$ cat src/rtl/mosby_pkg.sv
// Shared definitions for the MOSby core: flag instruction encodings,
// processor status bit positions and the power-on status value.
package mosby_pkg;

   typedef enum logic [2:0] {
      FLAG_NOP = 3'd0,
      FLAG_CLC = 3'd1,
      FLAG_SEC = 3'd2,
      FLAG_CLI = 3'd3,
      FLAG_SEI = 3'd4,
      FLAG_CLV = 3'd5,
      FLAG_CLD = 3'd6,
      FLAG_SED = 3'd7
   } flag_op_e;

   // Bit positions inside the P byte
   localparam int P_N = 7;
   localparam int P_V = 6;
   localparam int P_U = 5;
   localparam int P_B = 4;
   localparam int P_D = 3;
   localparam int P_I = 2;
   localparam int P_Z = 1;
   localparam int P_C = 0;

   // I=1 and the unused bit 5 reads as 1
   localparam logic [7:0] RESET_P_DEFAULT = 8'h24;

endpackage

$ cat src/rtl/status_reg_if.sv
// Bundle between the control unit/ALU (master) and the status register (slave).
interface status_reg_if;
   import mosby_pkg::*;

   logic       alu_n;
   logic       alu_v;
   logic       alu_z;
   logic       alu_c;
   logic       upd_nz;
   logic       upd_c;
   logic       upd_v;
   flag_op_e   flag_op;
   logic       bit_op;
   logic       plp_load;
   logic [7:0] data_in;
   logic       push_brk;
   logic [7:0] push_data;
   logic       instr_boundary;
   logic       irq;
   logic       nmi;
   logic       int_ack;
   logic [7:0] status;
   logic       int_pending;
   logic       int_is_nmi;

   modport master (
      output alu_n, alu_v, alu_z, alu_c, upd_nz, upd_c, upd_v, flag_op,
             bit_op, plp_load, data_in, push_brk, instr_boundary, irq, nmi, int_ack,
      input  push_data, status, int_pending, int_is_nmi
   );

   modport slave (
      input  alu_n, alu_v, alu_z, alu_c, upd_nz, upd_c, upd_v, flag_op,
             bit_op, plp_load, data_in, push_brk, instr_boundary, irq, nmi, int_ack,
      output push_data, status, int_pending, int_is_nmi
   );

endinterface

$ cat src/rtl/nmi_edge_latch.sv
// NMI rising-edge detector with a pending flop. A fresh edge in the same
// cycle as the acknowledge keeps the request pending. After reset the input
// must be seen low once before a rising edge can be recognised, so an NMI
// line that is already high at reset release does not fire.
module nmi_edge_latch (
   input  logic clk,
   input  logic rst,
   input  logic nmi,
   input  logic ack,
   output logic nmi_pend
);

   logic nmi_q_reg;
   logic armed_reg;
   logic pend_reg;
   logic rise_seen;

   assign rise_seen = nmi & ~nmi_q_reg & armed_reg;
   assign nmi_pend  = pend_reg;

   // Sample the line, arm on the first low, set-wins pending flop
   always_ff @(posedge clk or posedge rst) begin
      if (rst) begin
         nmi_q_reg <= 1'b0;
         armed_reg <= 1'b0;
         pend_reg  <= 1'b0;
      end else begin
         nmi_q_reg <= nmi;
         if (!nmi) begin
            armed_reg <= 1'b1;
         end
         pend_reg <= rise_seen | (pend_reg & ~ack);
      end
   end

endmodule

$ cat src/rtl/status_reg.sv
// Processor status register P: six flag flops with prioritised update
// sources, push-byte formatting and interrupt recognition (NMI edge latch,
// IRQ masked by the I value captured at the previous instruction boundary).
module status_reg
   import mosby_pkg::*;
#(
   parameter logic [7:0] RESET_P = RESET_P_DEFAULT
) (
   input  logic         clk,
   input  logic         rst,
   status_reg_if.slave  bus
);

   logic n_reg, v_reg, d_reg, i_reg, z_reg, c_reg;
   logic n_next, v_next, d_next, i_next, z_next, c_next;
   logic i_mask_reg;
   logic nmi_pend;
   logic [7:0] p_word;
   logic [7:0] push_word;
   logic unused_data_bits;

   // Bits 5/4 of the data bus never reach a flag
   assign unused_data_bits = ^bus.data_in[P_U:P_B];

   // Next flag values; later assignments have higher precedence
   always_comb begin
      n_next = n_reg;
      v_next = v_reg;
      d_next = d_reg;
      i_next = i_reg;
      z_next = z_reg;
      c_next = c_reg;

      if (bus.upd_nz) begin
         n_next = bus.alu_n;
         z_next = bus.alu_z;
      end
      if (bus.upd_c) c_next = bus.alu_c;
      if (bus.upd_v) v_next = bus.alu_v;

      if (bus.bit_op) begin
         n_next = bus.data_in[P_N];
         v_next = bus.data_in[P_V];
         z_next = bus.alu_z;
      end

      case (bus.flag_op)
         FLAG_CLC: c_next = 1'b0;
         FLAG_SEC: c_next = 1'b1;
         FLAG_CLI: i_next = 1'b0;
         FLAG_SEI: i_next = 1'b1;
         FLAG_CLV: v_next = 1'b0;
         FLAG_CLD: d_next = 1'b0;
         FLAG_SED: d_next = 1'b1;
         default:  ;
      endcase

      if (bus.int_ack) i_next = 1'b1;

      if (bus.plp_load) begin
         n_next = bus.data_in[P_N];
         v_next = bus.data_in[P_V];
         d_next = bus.data_in[P_D];
         i_next = bus.data_in[P_I];
         z_next = bus.data_in[P_Z];
         c_next = bus.data_in[P_C];
      end
   end

   // Flag storage
   always_ff @(posedge clk or posedge rst) begin
      if (rst) begin
         n_reg <= RESET_P[P_N];
         v_reg <= RESET_P[P_V];
         d_reg <= RESET_P[P_D];
         i_reg <= RESET_P[P_I];
         z_reg <= RESET_P[P_Z];
         c_reg <= RESET_P[P_C];
      end else begin
         n_reg <= n_next;
         v_reg <= v_next;
         d_reg <= d_next;
         i_reg <= i_next;
         z_reg <= z_next;
         c_reg <= c_next;
      end
   end

   // IRQ mask follows I only at instruction boundaries (one-instruction latency)
   always_ff @(posedge clk or posedge rst) begin
      if (rst) begin
         i_mask_reg <= 1'b1;
      end else if (bus.instr_boundary) begin
         i_mask_reg <= i_reg;
      end
   end

   nmi_edge_latch u_nmi (
      .clk      (clk),
      .rst      (rst),
      .nmi      (bus.nmi),
      .ack      (bus.int_ack & nmi_pend),
      .nmi_pend (nmi_pend)
   );

   // Assemble the status byte and the pushed byte
   always_comb begin
      p_word      = 8'h00;
      p_word[P_N] = n_reg;
      p_word[P_V] = v_reg;
      p_word[P_U] = 1'b1;
      p_word[P_B] = 1'b0;
      p_word[P_D] = d_reg;
      p_word[P_I] = i_reg;
      p_word[P_Z] = z_reg;
      p_word[P_C] = c_reg;
      push_word      = p_word;
      push_word[P_B] = bus.push_brk;
   end

   assign bus.status      = p_word;
   assign bus.push_data   = push_word;
   assign bus.int_is_nmi  = nmi_pend;
   assign bus.int_pending = nmi_pend | (bus.irq & ~i_mask_reg);

endmodule

$ cat src/flat_wrapper.sv
// flat-port wrapper written by rule: the top's interface ports become plain ports
module status_reg_flat import mosby_pkg::*;
#(
   parameter logic [7:0] RESET_P = RESET_P_DEFAULT
)
  (clk, rst, bus_alu_n, bus_alu_v, bus_alu_z, bus_alu_c, bus_upd_nz, bus_upd_c, bus_upd_v, bus_flag_op, bus_bit_op, bus_plp_load, bus_data_in, bus_push_brk, bus_instr_boundary, bus_irq, bus_nmi, bus_int_ack, bus_push_data, bus_status, bus_int_pending, bus_int_is_nmi);
  status_reg_if bus_i ();
  input  logic clk;
  input  logic rst;
  input wire logic [$bits(bus_i.alu_n)-1:0] bus_alu_n;
  input wire logic [$bits(bus_i.alu_v)-1:0] bus_alu_v;
  input wire logic [$bits(bus_i.alu_z)-1:0] bus_alu_z;
  input wire logic [$bits(bus_i.alu_c)-1:0] bus_alu_c;
  input wire logic [$bits(bus_i.upd_nz)-1:0] bus_upd_nz;
  input wire logic [$bits(bus_i.upd_c)-1:0] bus_upd_c;
  input wire logic [$bits(bus_i.upd_v)-1:0] bus_upd_v;
  input wire logic [$bits(bus_i.flag_op)-1:0] bus_flag_op;
  input wire logic [$bits(bus_i.bit_op)-1:0] bus_bit_op;
  input wire logic [$bits(bus_i.plp_load)-1:0] bus_plp_load;
  input wire logic [$bits(bus_i.data_in)-1:0] bus_data_in;
  input wire logic [$bits(bus_i.push_brk)-1:0] bus_push_brk;
  input wire logic [$bits(bus_i.instr_boundary)-1:0] bus_instr_boundary;
  input wire logic [$bits(bus_i.irq)-1:0] bus_irq;
  input wire logic [$bits(bus_i.nmi)-1:0] bus_nmi;
  input wire logic [$bits(bus_i.int_ack)-1:0] bus_int_ack;
  output wire logic [$bits(bus_i.push_data)-1:0] bus_push_data;
  output wire logic [$bits(bus_i.status)-1:0] bus_status;
  output wire logic [$bits(bus_i.int_pending)-1:0] bus_int_pending;
  output wire logic [$bits(bus_i.int_is_nmi)-1:0] bus_int_is_nmi;
  assign bus_i.alu_n = bus_alu_n;
  assign bus_i.alu_v = bus_alu_v;
  assign bus_i.alu_z = bus_alu_z;
  assign bus_i.alu_c = bus_alu_c;
  assign bus_i.upd_nz = bus_upd_nz;
  assign bus_i.upd_c = bus_upd_c;
  assign bus_i.upd_v = bus_upd_v;
  assign bus_i.flag_op = bus_flag_op;
  assign bus_i.bit_op = bus_bit_op;
  assign bus_i.plp_load = bus_plp_load;
  assign bus_i.data_in = bus_data_in;
  assign bus_i.push_brk = bus_push_brk;
  assign bus_i.instr_boundary = bus_instr_boundary;
  assign bus_i.irq = bus_irq;
  assign bus_i.nmi = bus_nmi;
  assign bus_i.int_ack = bus_int_ack;
  assign bus_push_data = bus_i.push_data;
  assign bus_status = bus_i.status;
  assign bus_int_pending = bus_i.int_pending;
  assign bus_int_is_nmi = bus_i.int_is_nmi;
  status_reg #(.RESET_P(RESET_P)) u_core (.clk(clk), .rst(rst), .bus(bus_i));
endmodule
$ cat config.mk
export PLATFORM = asap7
export DESIGN_NAME = status_reg_flat
export DESIGN_NICKNAME = d
export VERILOG_FILES = /design/src/rtl/mosby_pkg.sv /design/src/rtl/status_reg_if.sv /design/src/rtl/nmi_edge_latch.sv /design/src/rtl/status_reg.sv /design/src/flat_wrapper.sv
export SDC_FILE = /design/constraint.sdc
export NUM_CORES = 1
export LEC_CHECK = 0
export ABC_AREA = 0
export BUFFER_PORTS_ARGS = -buffer_cell BUFx2_ASAP7_75t_R
export CORE_MARGIN = 1.2
export CORE_UTILIZATION = 43
export CORNER = WC
export CTS_BUF_LIST = BUFx16f_ASAP7_75t_R
export CTS_CLUSTER_DIAMETER = 8
export DETAILED_ROUTE_END_ITERATION = 6
export PLACE_DENSITY_LB_ADDON = 0.2
export SETUP_SLACK_MARGIN = 2.0
export SLEW_MARGIN = 20
export SYNTH_ARGS = -nofsm -noshare
export SYNTH_HDL_FRONTEND = slang
export SYNTH_SLANG_ARGS = --single-unit
$ cat constraint.sdc
# times in ps, capacitances in fF
create_clock -name clk -period 330 [get_ports clk]
set_clock_uncertainty 5 [all_clocks]
set_input_delay 33 -clock clk [delete_from_list [all_inputs] [get_ports clk]]
set_output_delay 33 -clock clk [all_outputs]
set_load 0.5 [all_outputs]
==> implementation parameters, run 1 <==
Parameter                              Value

Outcome
  Run status    completed

Power and ir drop
  Cell leakage power    125 nW
  Overall Power    111 uW
  Worst VDD drop    4420 uV
  Pwr/cell area    8460 nW/um2

Worst setup path
  Depth of the most critical reg-to-reg path    4
  Largest fanout on the critical path    4
  Worst setup path startpoint    u_core.i_reg
  Origin of the critical flop-to-flop path    u_core.i_reg
  Sort of element at the start of the critical path    flip-flop
  Critical path arrival    288 ps
  Type of the setup path with the least slack    flip-flop to flip-flop
  Biggest cell delay along the critical path    105 ps
  Endpoint of the worst register-to-register path    u_core.i_reg
  Slack of the worst reg-to-reg path    54 ps
  Critical Path RT    342 ps
  Max stage delay cell, worst path    DFFASRHQNx1_ASAP7_75t_R
  Most numerous cell on the critical path    AO21x1_ASAP7_75t_R
  Critical Path, Cell by Cell    AO21x1, OA211x2, NOR2x1, AO21x1
  Capturing instance or port of the critical path    u_core.i_reg
  Type of destination of the critical path    flip-flop

Placement
  Number of port buffers    37
  Post-Place Cells    143
  Placement Cell Area    12.0 um2
  Half-perimeter wire length of the detailed placement result    166 um
  Final GP Congestion    0.452
  Place WS    53.8 ps

Clock tree
  CTS Root Cell    BUFx16f_ASAP7_75t_R
  Total number of H-tree levels    1
  Later-pin clock latency in the skew report    48 ps
  Num CTS Buffers    3
  TritonCTS clock tree    built
  Total number of clock tree sinks    10
  Clock Tree Buf Depth    2
  Clock slew at the register clock pins of the worst setup and hold paths    12 ps

Timing
  Headroom to the max-slew limit    55.6%
  Highest attainable clock frequency    3.62 GHz
  Final-report max-slew violation count    0
  Hold Slack    11.3 ps
  Final Hold Fails    0
  Min cycle time layout    276 ps
  Number of setup violations in the final report    0
  Worst-case setup margin in the final layout    53.8 ps
  Setup repair after global routing missed its margin    false
  Accumulated negative setup slack    0 ps
  Actual slew at the worst max-slew pin    142 ps
  Final period util    83.7%

Floorplanning
  Full die area    49.8 um2
  Num rows    16
  Die height    7.05 um
  Die W    7.05 um
  Core Box Area    19.8 um2
  Starting density of the core    47.0%
  Boundary pin count    45

Synthesis
  Count of different cell masters after synthesis    16
  Post-synthesis share of cell area spent on full adders, half adders and majority gates    0%
  Dominant combinational cell family by area after synthesis    compound AO/OA/AOI/OAI gates
  XOR/XNOR Fraction of Synth Area    0%
  Synthesis warning total    1
  Gate Count Post-Synth    81
  Cell area after synthesis    9.32 um2
  Complex-gate fraction of the synthesized area    23.8%
  Post-Syn Area per Cell    0.115 um2
  Cell types occupying the most area after synthesis    DFFASRHQNx1_ASAP7_75t_R 41%, BUFx2_ASAP7_75t_R 13%, AO21x1_ASAP7_75t_R 9.4%
  Top cell type's share of synthesized area    40.7%
  Sequential element share of the synthesized area    40.7%
  Synthesized-area fraction occupied by and/or/nand/nor cells    12.2%
  Post-synth top area cell    DFFASRHQNx1_ASAP7_75t_R
  Synth Register Bits    10

Finish
  Finished Layout Cells    148
  Area occupied by multi-input gates    3.35 um2
  Most common cell after layout, fill and taps aside    BUFx2_ASAP7_75t_R
  Ant. Diodes    0
  Final-stage net count    144
  Final Instance Area    13.1 um2
  Share of final-layout standard cells stronger than drive strength 1    45.7%
  Most frequent cells in the layout    38 x BUFx2_ASAP7_75t_R, 16 x INVx1_ASAP7_75t_R, 12 x TIEHIx1_ASAP7_75t_R, 10 x AO21x1_ASAP7_75t_R, 10 x DFFASRHQNx1_ASAP7_75t_R
  Reg area    3.79 um2
  Finished Core Util    66.3%
  Signed area change from the synthesized netlist to the final layout    41.0%
  Fillers    112

Min path
  Type of the tightest min-delay check    input pin to flip-flop
  WHS Path Cells    2

Global routing
  Global-route total usage across every layer    4.94%
  Wire length of the first global-routing pass    310 um
  Total congestion overflow    0
  Maximum number of pins on one net before global-route repair    11
  Number of global-route vias before repair    770

Routing
  Antenna viol nets, final    0
  First-pass DRT Iterations    2
  Via density per instance    5.07
  Number of remaining DRC errors    0
  Overall routed net length    192 um
  M2 WL    58 um
  Routed wire length on M3    92 um
  Detailed router's first-iteration violation count    8
  Length of routed M4 wiring    22 um
  Via Count    750
  Routed wire per std cell    1.30 um

Flow run
  Maximum Capacitance Violations    0
[layout make-up]
class	count	share of cell area (%)
Sequential cell	10	28.9
Multi-Input combinational cell	35	25.5
Timing Repair Buffer	38	21.1
Clock buffer	3	7.33
Tap cell	32	7.10
Inverter	16	5.33
Tie cell	13	4.33
Clock inverter	1	0.444
[cells by family after synthesis]
group                  count (synthesis)
buffers and inverters                 34
AO/OA/AOI/OAI                         22
AND/OR/NAND/NOR                       13
flip-flops                            10
other                                  2
[Yosys cell counts]
cell,instances
AND3x1_ASAP7_75t_R,1
AO21x1_ASAP7_75t_R,10
AO22x2_ASAP7_75t_R,1
AO32x1_ASAP7_75t_R,2
BUFx2_ASAP7_75t_R,17
BUFx6f_ASAP7_75t_R,1
DFFASRHQNx1_ASAP7_75t_R,10
INVx1_ASAP7_75t_R,16
NAND2x1_ASAP7_75t_R,3
NOR2x1_ASAP7_75t_R,4
OA211x2_ASAP7_75t_R,3
OA21x2_ASAP7_75t_R,6
OR2x2_ASAP7_75t_R,1
OR3x1_ASAP7_75t_R,4
TIEHIx1_ASAP7_75t_R,1
TIELOx1_ASAP7_75t_R,1
[critical path, delay by kind of cell (launching register included)]
| family | cells | cell delay, ps |
|---|---|---|
| AO/OA/AOI/OAI | 3 | 119 |
| flip-flops | 1 | 105 |
| AND/OR/NAND/NOR | 1 | 16 |
[metal layers]
metal	share of wire [%]	GRT usage, %
M3	48	9.45
M2	30	8.87
M7	0	0
M5	9.9	3.42
M4	11	2.75
M6	0	0
[worst min-delay path by stage]
stage | start | slack [ps] | to
after floorplan | bus_nmi | 9 | u_core.u_nmi.nmi_q_reg
after global placement | bus_nmi | 41 | u_core.u_nmi.nmi_q_reg
after detailed placement | bus_nmi | 41 | u_core.u_nmi.nmi_q_reg
after CTS | bus_data_in[2] | 11 | u_core.i_reg
after global routing | bus_data_in[3] | 12 | u_core.d_reg
final | bus_data_in[3] | 11 | u_core.d_reg
[what timing repair did]
item | in CTS | in global routing
setup endpoints to repair | 0 | 0
hold buffers | 1 | 0
hold endpoints to repair | 2 | 0
resized for setup | 0 | 0
setup buffers | 0 | 0
[power breakdown]
group | total (mW) | internal [mW] | leakage [nW] | switching [mW]
Sequential | 0.0272 | 0.0260 | 25.5 | 0.00123
Combinational | 0.0202 | 0.0117 | 77.3 | 0.00843
Clock | 0.0637 | 0.0496 | 21.9 | 0.0141
Total | 0.111 | 0.0872 | 125 | 0.0237
(Power assumes the default switching activity.)
==> run 2: changes to the inputs <==
CORE_UTILIZATION = 39   (was 43)
clock period = 240 ps   (was 330 ps; I/O delays follow)
==> implementation parameters, run 2 (synthesized netlist as in run 1, its figures left out) <==
Parameter                              Value

Outcome
  Run status    finished, violations left
  Violated checks    setup timing

Timing
  Headroom to the max-slew limit    54.1%
  Setup repair after global routing missed its margin    true
  Accumulated negative setup slack    -67.7 ps
  Highest attainable clock frequency    3.79 GHz
  Worst-case setup margin in the final layout    -24.2 ps
  Final Hold Fails    0
  Hold Slack    3.03 ps
  Number of setup violations in the final report    7
  Final period util    110%
  Final-report max-slew violation count    0
  Actual slew at the worst max-slew pin    147 ps
  Min cycle time layout    264 ps

Placement
  Place WS    -23.0 ps
  Final GP Congestion    0.480
  Number of port buffers    37
  Half-perimeter wire length of the detailed placement result    167 um

Worst setup path
  Type of the setup path with the least slack    flip-flop to flip-flop
  Largest fanout on the critical path    3
  Type of destination of the critical path    flip-flop
  Max stage delay cell, worst path    DFFASRHQNx1_ASAP7_75t_R
  Biggest cell delay along the critical path    95 ps
  Most numerous cell on the critical path    AO21x1_ASAP7_75t_R
  Depth of the most critical reg-to-reg path    4
  Critical path arrival    276 ps
  Critical Path RT    251 ps
  Sort of element at the start of the critical path    flip-flop
  Critical Path, Cell by Cell    AO21x1, OA211x2, NOR2x1, AO21x1

Global routing
  Maximum number of pins on one net before global-route repair    11
  Global-route total usage across every layer    4.52%
  Total congestion overflow    0
  Wire length of the first global-routing pass    292 um
  Number of global-route vias before repair    725

Floorplanning
  Num rows    17
  Full die area    53.1 um2
  Die height    7.29 um
  Starting density of the core    42.2%
  Core Box Area    22.1 um2
  Die W    7.29 um
  Boundary pin count    45

Finish
  Ant. Diodes    0
  Area occupied by multi-input gates    3.35 um2
  Share of final-layout standard cells stronger than drive strength 1    49.6%
  Fillers    142
  Most common cell after layout, fill and taps aside    BUFx2_ASAP7_75t_R
  Signed area change from the synthesized netlist to the final layout    48.0%
  Reg area    3.79 um2
  Final-stage net count    149
  Most frequent cells in the layout    33 x BUFx2_ASAP7_75t_R, 14 x INVx1_ASAP7_75t_R, 12 x TIEHIx1_ASAP7_75t_R, 10 x AO21x1_ASAP7_75t_R, 10 x DFFASRHQNx1_ASAP7_75t_R

Routing
  M2 WL    64 um
  Routed wire length on M3    79 um
  Via density per instance    4.99
  Number of remaining DRC errors    0
  First-pass DRT Iterations    2
  Length of routed M4 wiring    27 um
  Routed wire per std cell    1.26 um
  Detailed router's first-iteration violation count    1
  Antenna viol nets, final    0
  Via Count    773
  Overall routed net length    195 um

Flow run
  Maximum Capacitance Violations    0

Clock tree
  Num CTS Buffers    3
  Clock Tree Buf Depth    2
  Total number of clock tree sinks    10
  TritonCTS clock tree    built
  Later-pin clock latency in the skew report    47 ps
  CTS Root Cell    BUFx16f_ASAP7_75t_R
  Clock slew at the register clock pins of the worst setup and hold paths    11 ps
  Post-CTS Setup Repair Bufs    0
  Total number of H-tree levels    1

Min path
  Type of the tightest min-delay check    input pin to flip-flop
  WHS Path Cells    2

Power and ir drop
  Cell leakage power    137 nW
  Pwr/cell area    11400 nW/um2
  Worst VDD drop    8040 uV
[run 2: final cells by class]
| type | count | share of cell area (%) |
|---|---|---|
| Sequential cell | 10 | 27.5 |
| Timing Repair Buffer | 43 | 24.2 |
| Clock inverter | 1 | 0.423 |
| Inverter | 16 | 5.29 |
| Tap cell | 34 | 7.19 |
| Tie cell | 13 | 4.12 |
| Multi-Input combinational cell | 35 | 24.3 |
| Clock buffer | 3 | 6.98 |
[run 2: routing by layer]
metal	global-route usage [%]	vias up	part of all wire, %
M1	-	308	-
M3	7.42	58	41
M2	9.20	382	33
M4	2.52	25	14
M5	3.58	0	12
M7	0	-	0
M6	0	0	0
[run 2: final timing paths]
path	from	to	slack [ps]
max	u_core.i_reg	u_core.i_reg	-24
min	bus_data_in[2]	u_core.i_reg	3
max reg2reg	u_core.i_reg	u_core.i_reg	-24
min reg2reg	u_core.u_nmi.armed_reg	u_core.u_nmi.armed_reg	72
max in group asynchronous	rst	u_core.i_mask_reg	147
min in group asynchronous	rst	u_core.z_reg	10
[run 2: power by group]
| group | switching [mW] | leakage, nW | internal [mW] |
|---|---|---|---|
| clock | 0.0191 | 21.9 | 0.0682 |
| sequential | 0.00153 | 25.5 | 0.0357 |
| combinational | 0.0126 | 89.3 | 0.0193 |
| total | 0.0333 | 137 | 0.123 |
[run 2: per-stage QoR]
step	utilization, %	total power [mW]	instances	cell area, um2
after floorplan	-	0.0580	92	9.80
after global placement	56.5	0.0670	150	12.5
after detailed placement	56.5	0.0673	150	12.5
after CTS	62.3	0.157	155	13.7
after global routing	62.5	0.161	155	13.8
final	62.5	0.157	155	13.8
[run 2: worst max-delay path: cells and delay by family (launching register included)]
kind,cells,cell delay (ps)
and+or+nand+nor,1,16
AOI/OAI and AO/OA,3,117
DFF,1,95
[run 2: what timing repair did]
| action | in CTS | in global routing |
|---|---|---|
| pin swaps | 1 | 1 |
| setup endpoints to repair | 12 | 13 |
| hold buffers | 1 | 0 |
| endpoints found under the hold margin | 2 | 0 |
| gates resized for setup | 12 | 1 |
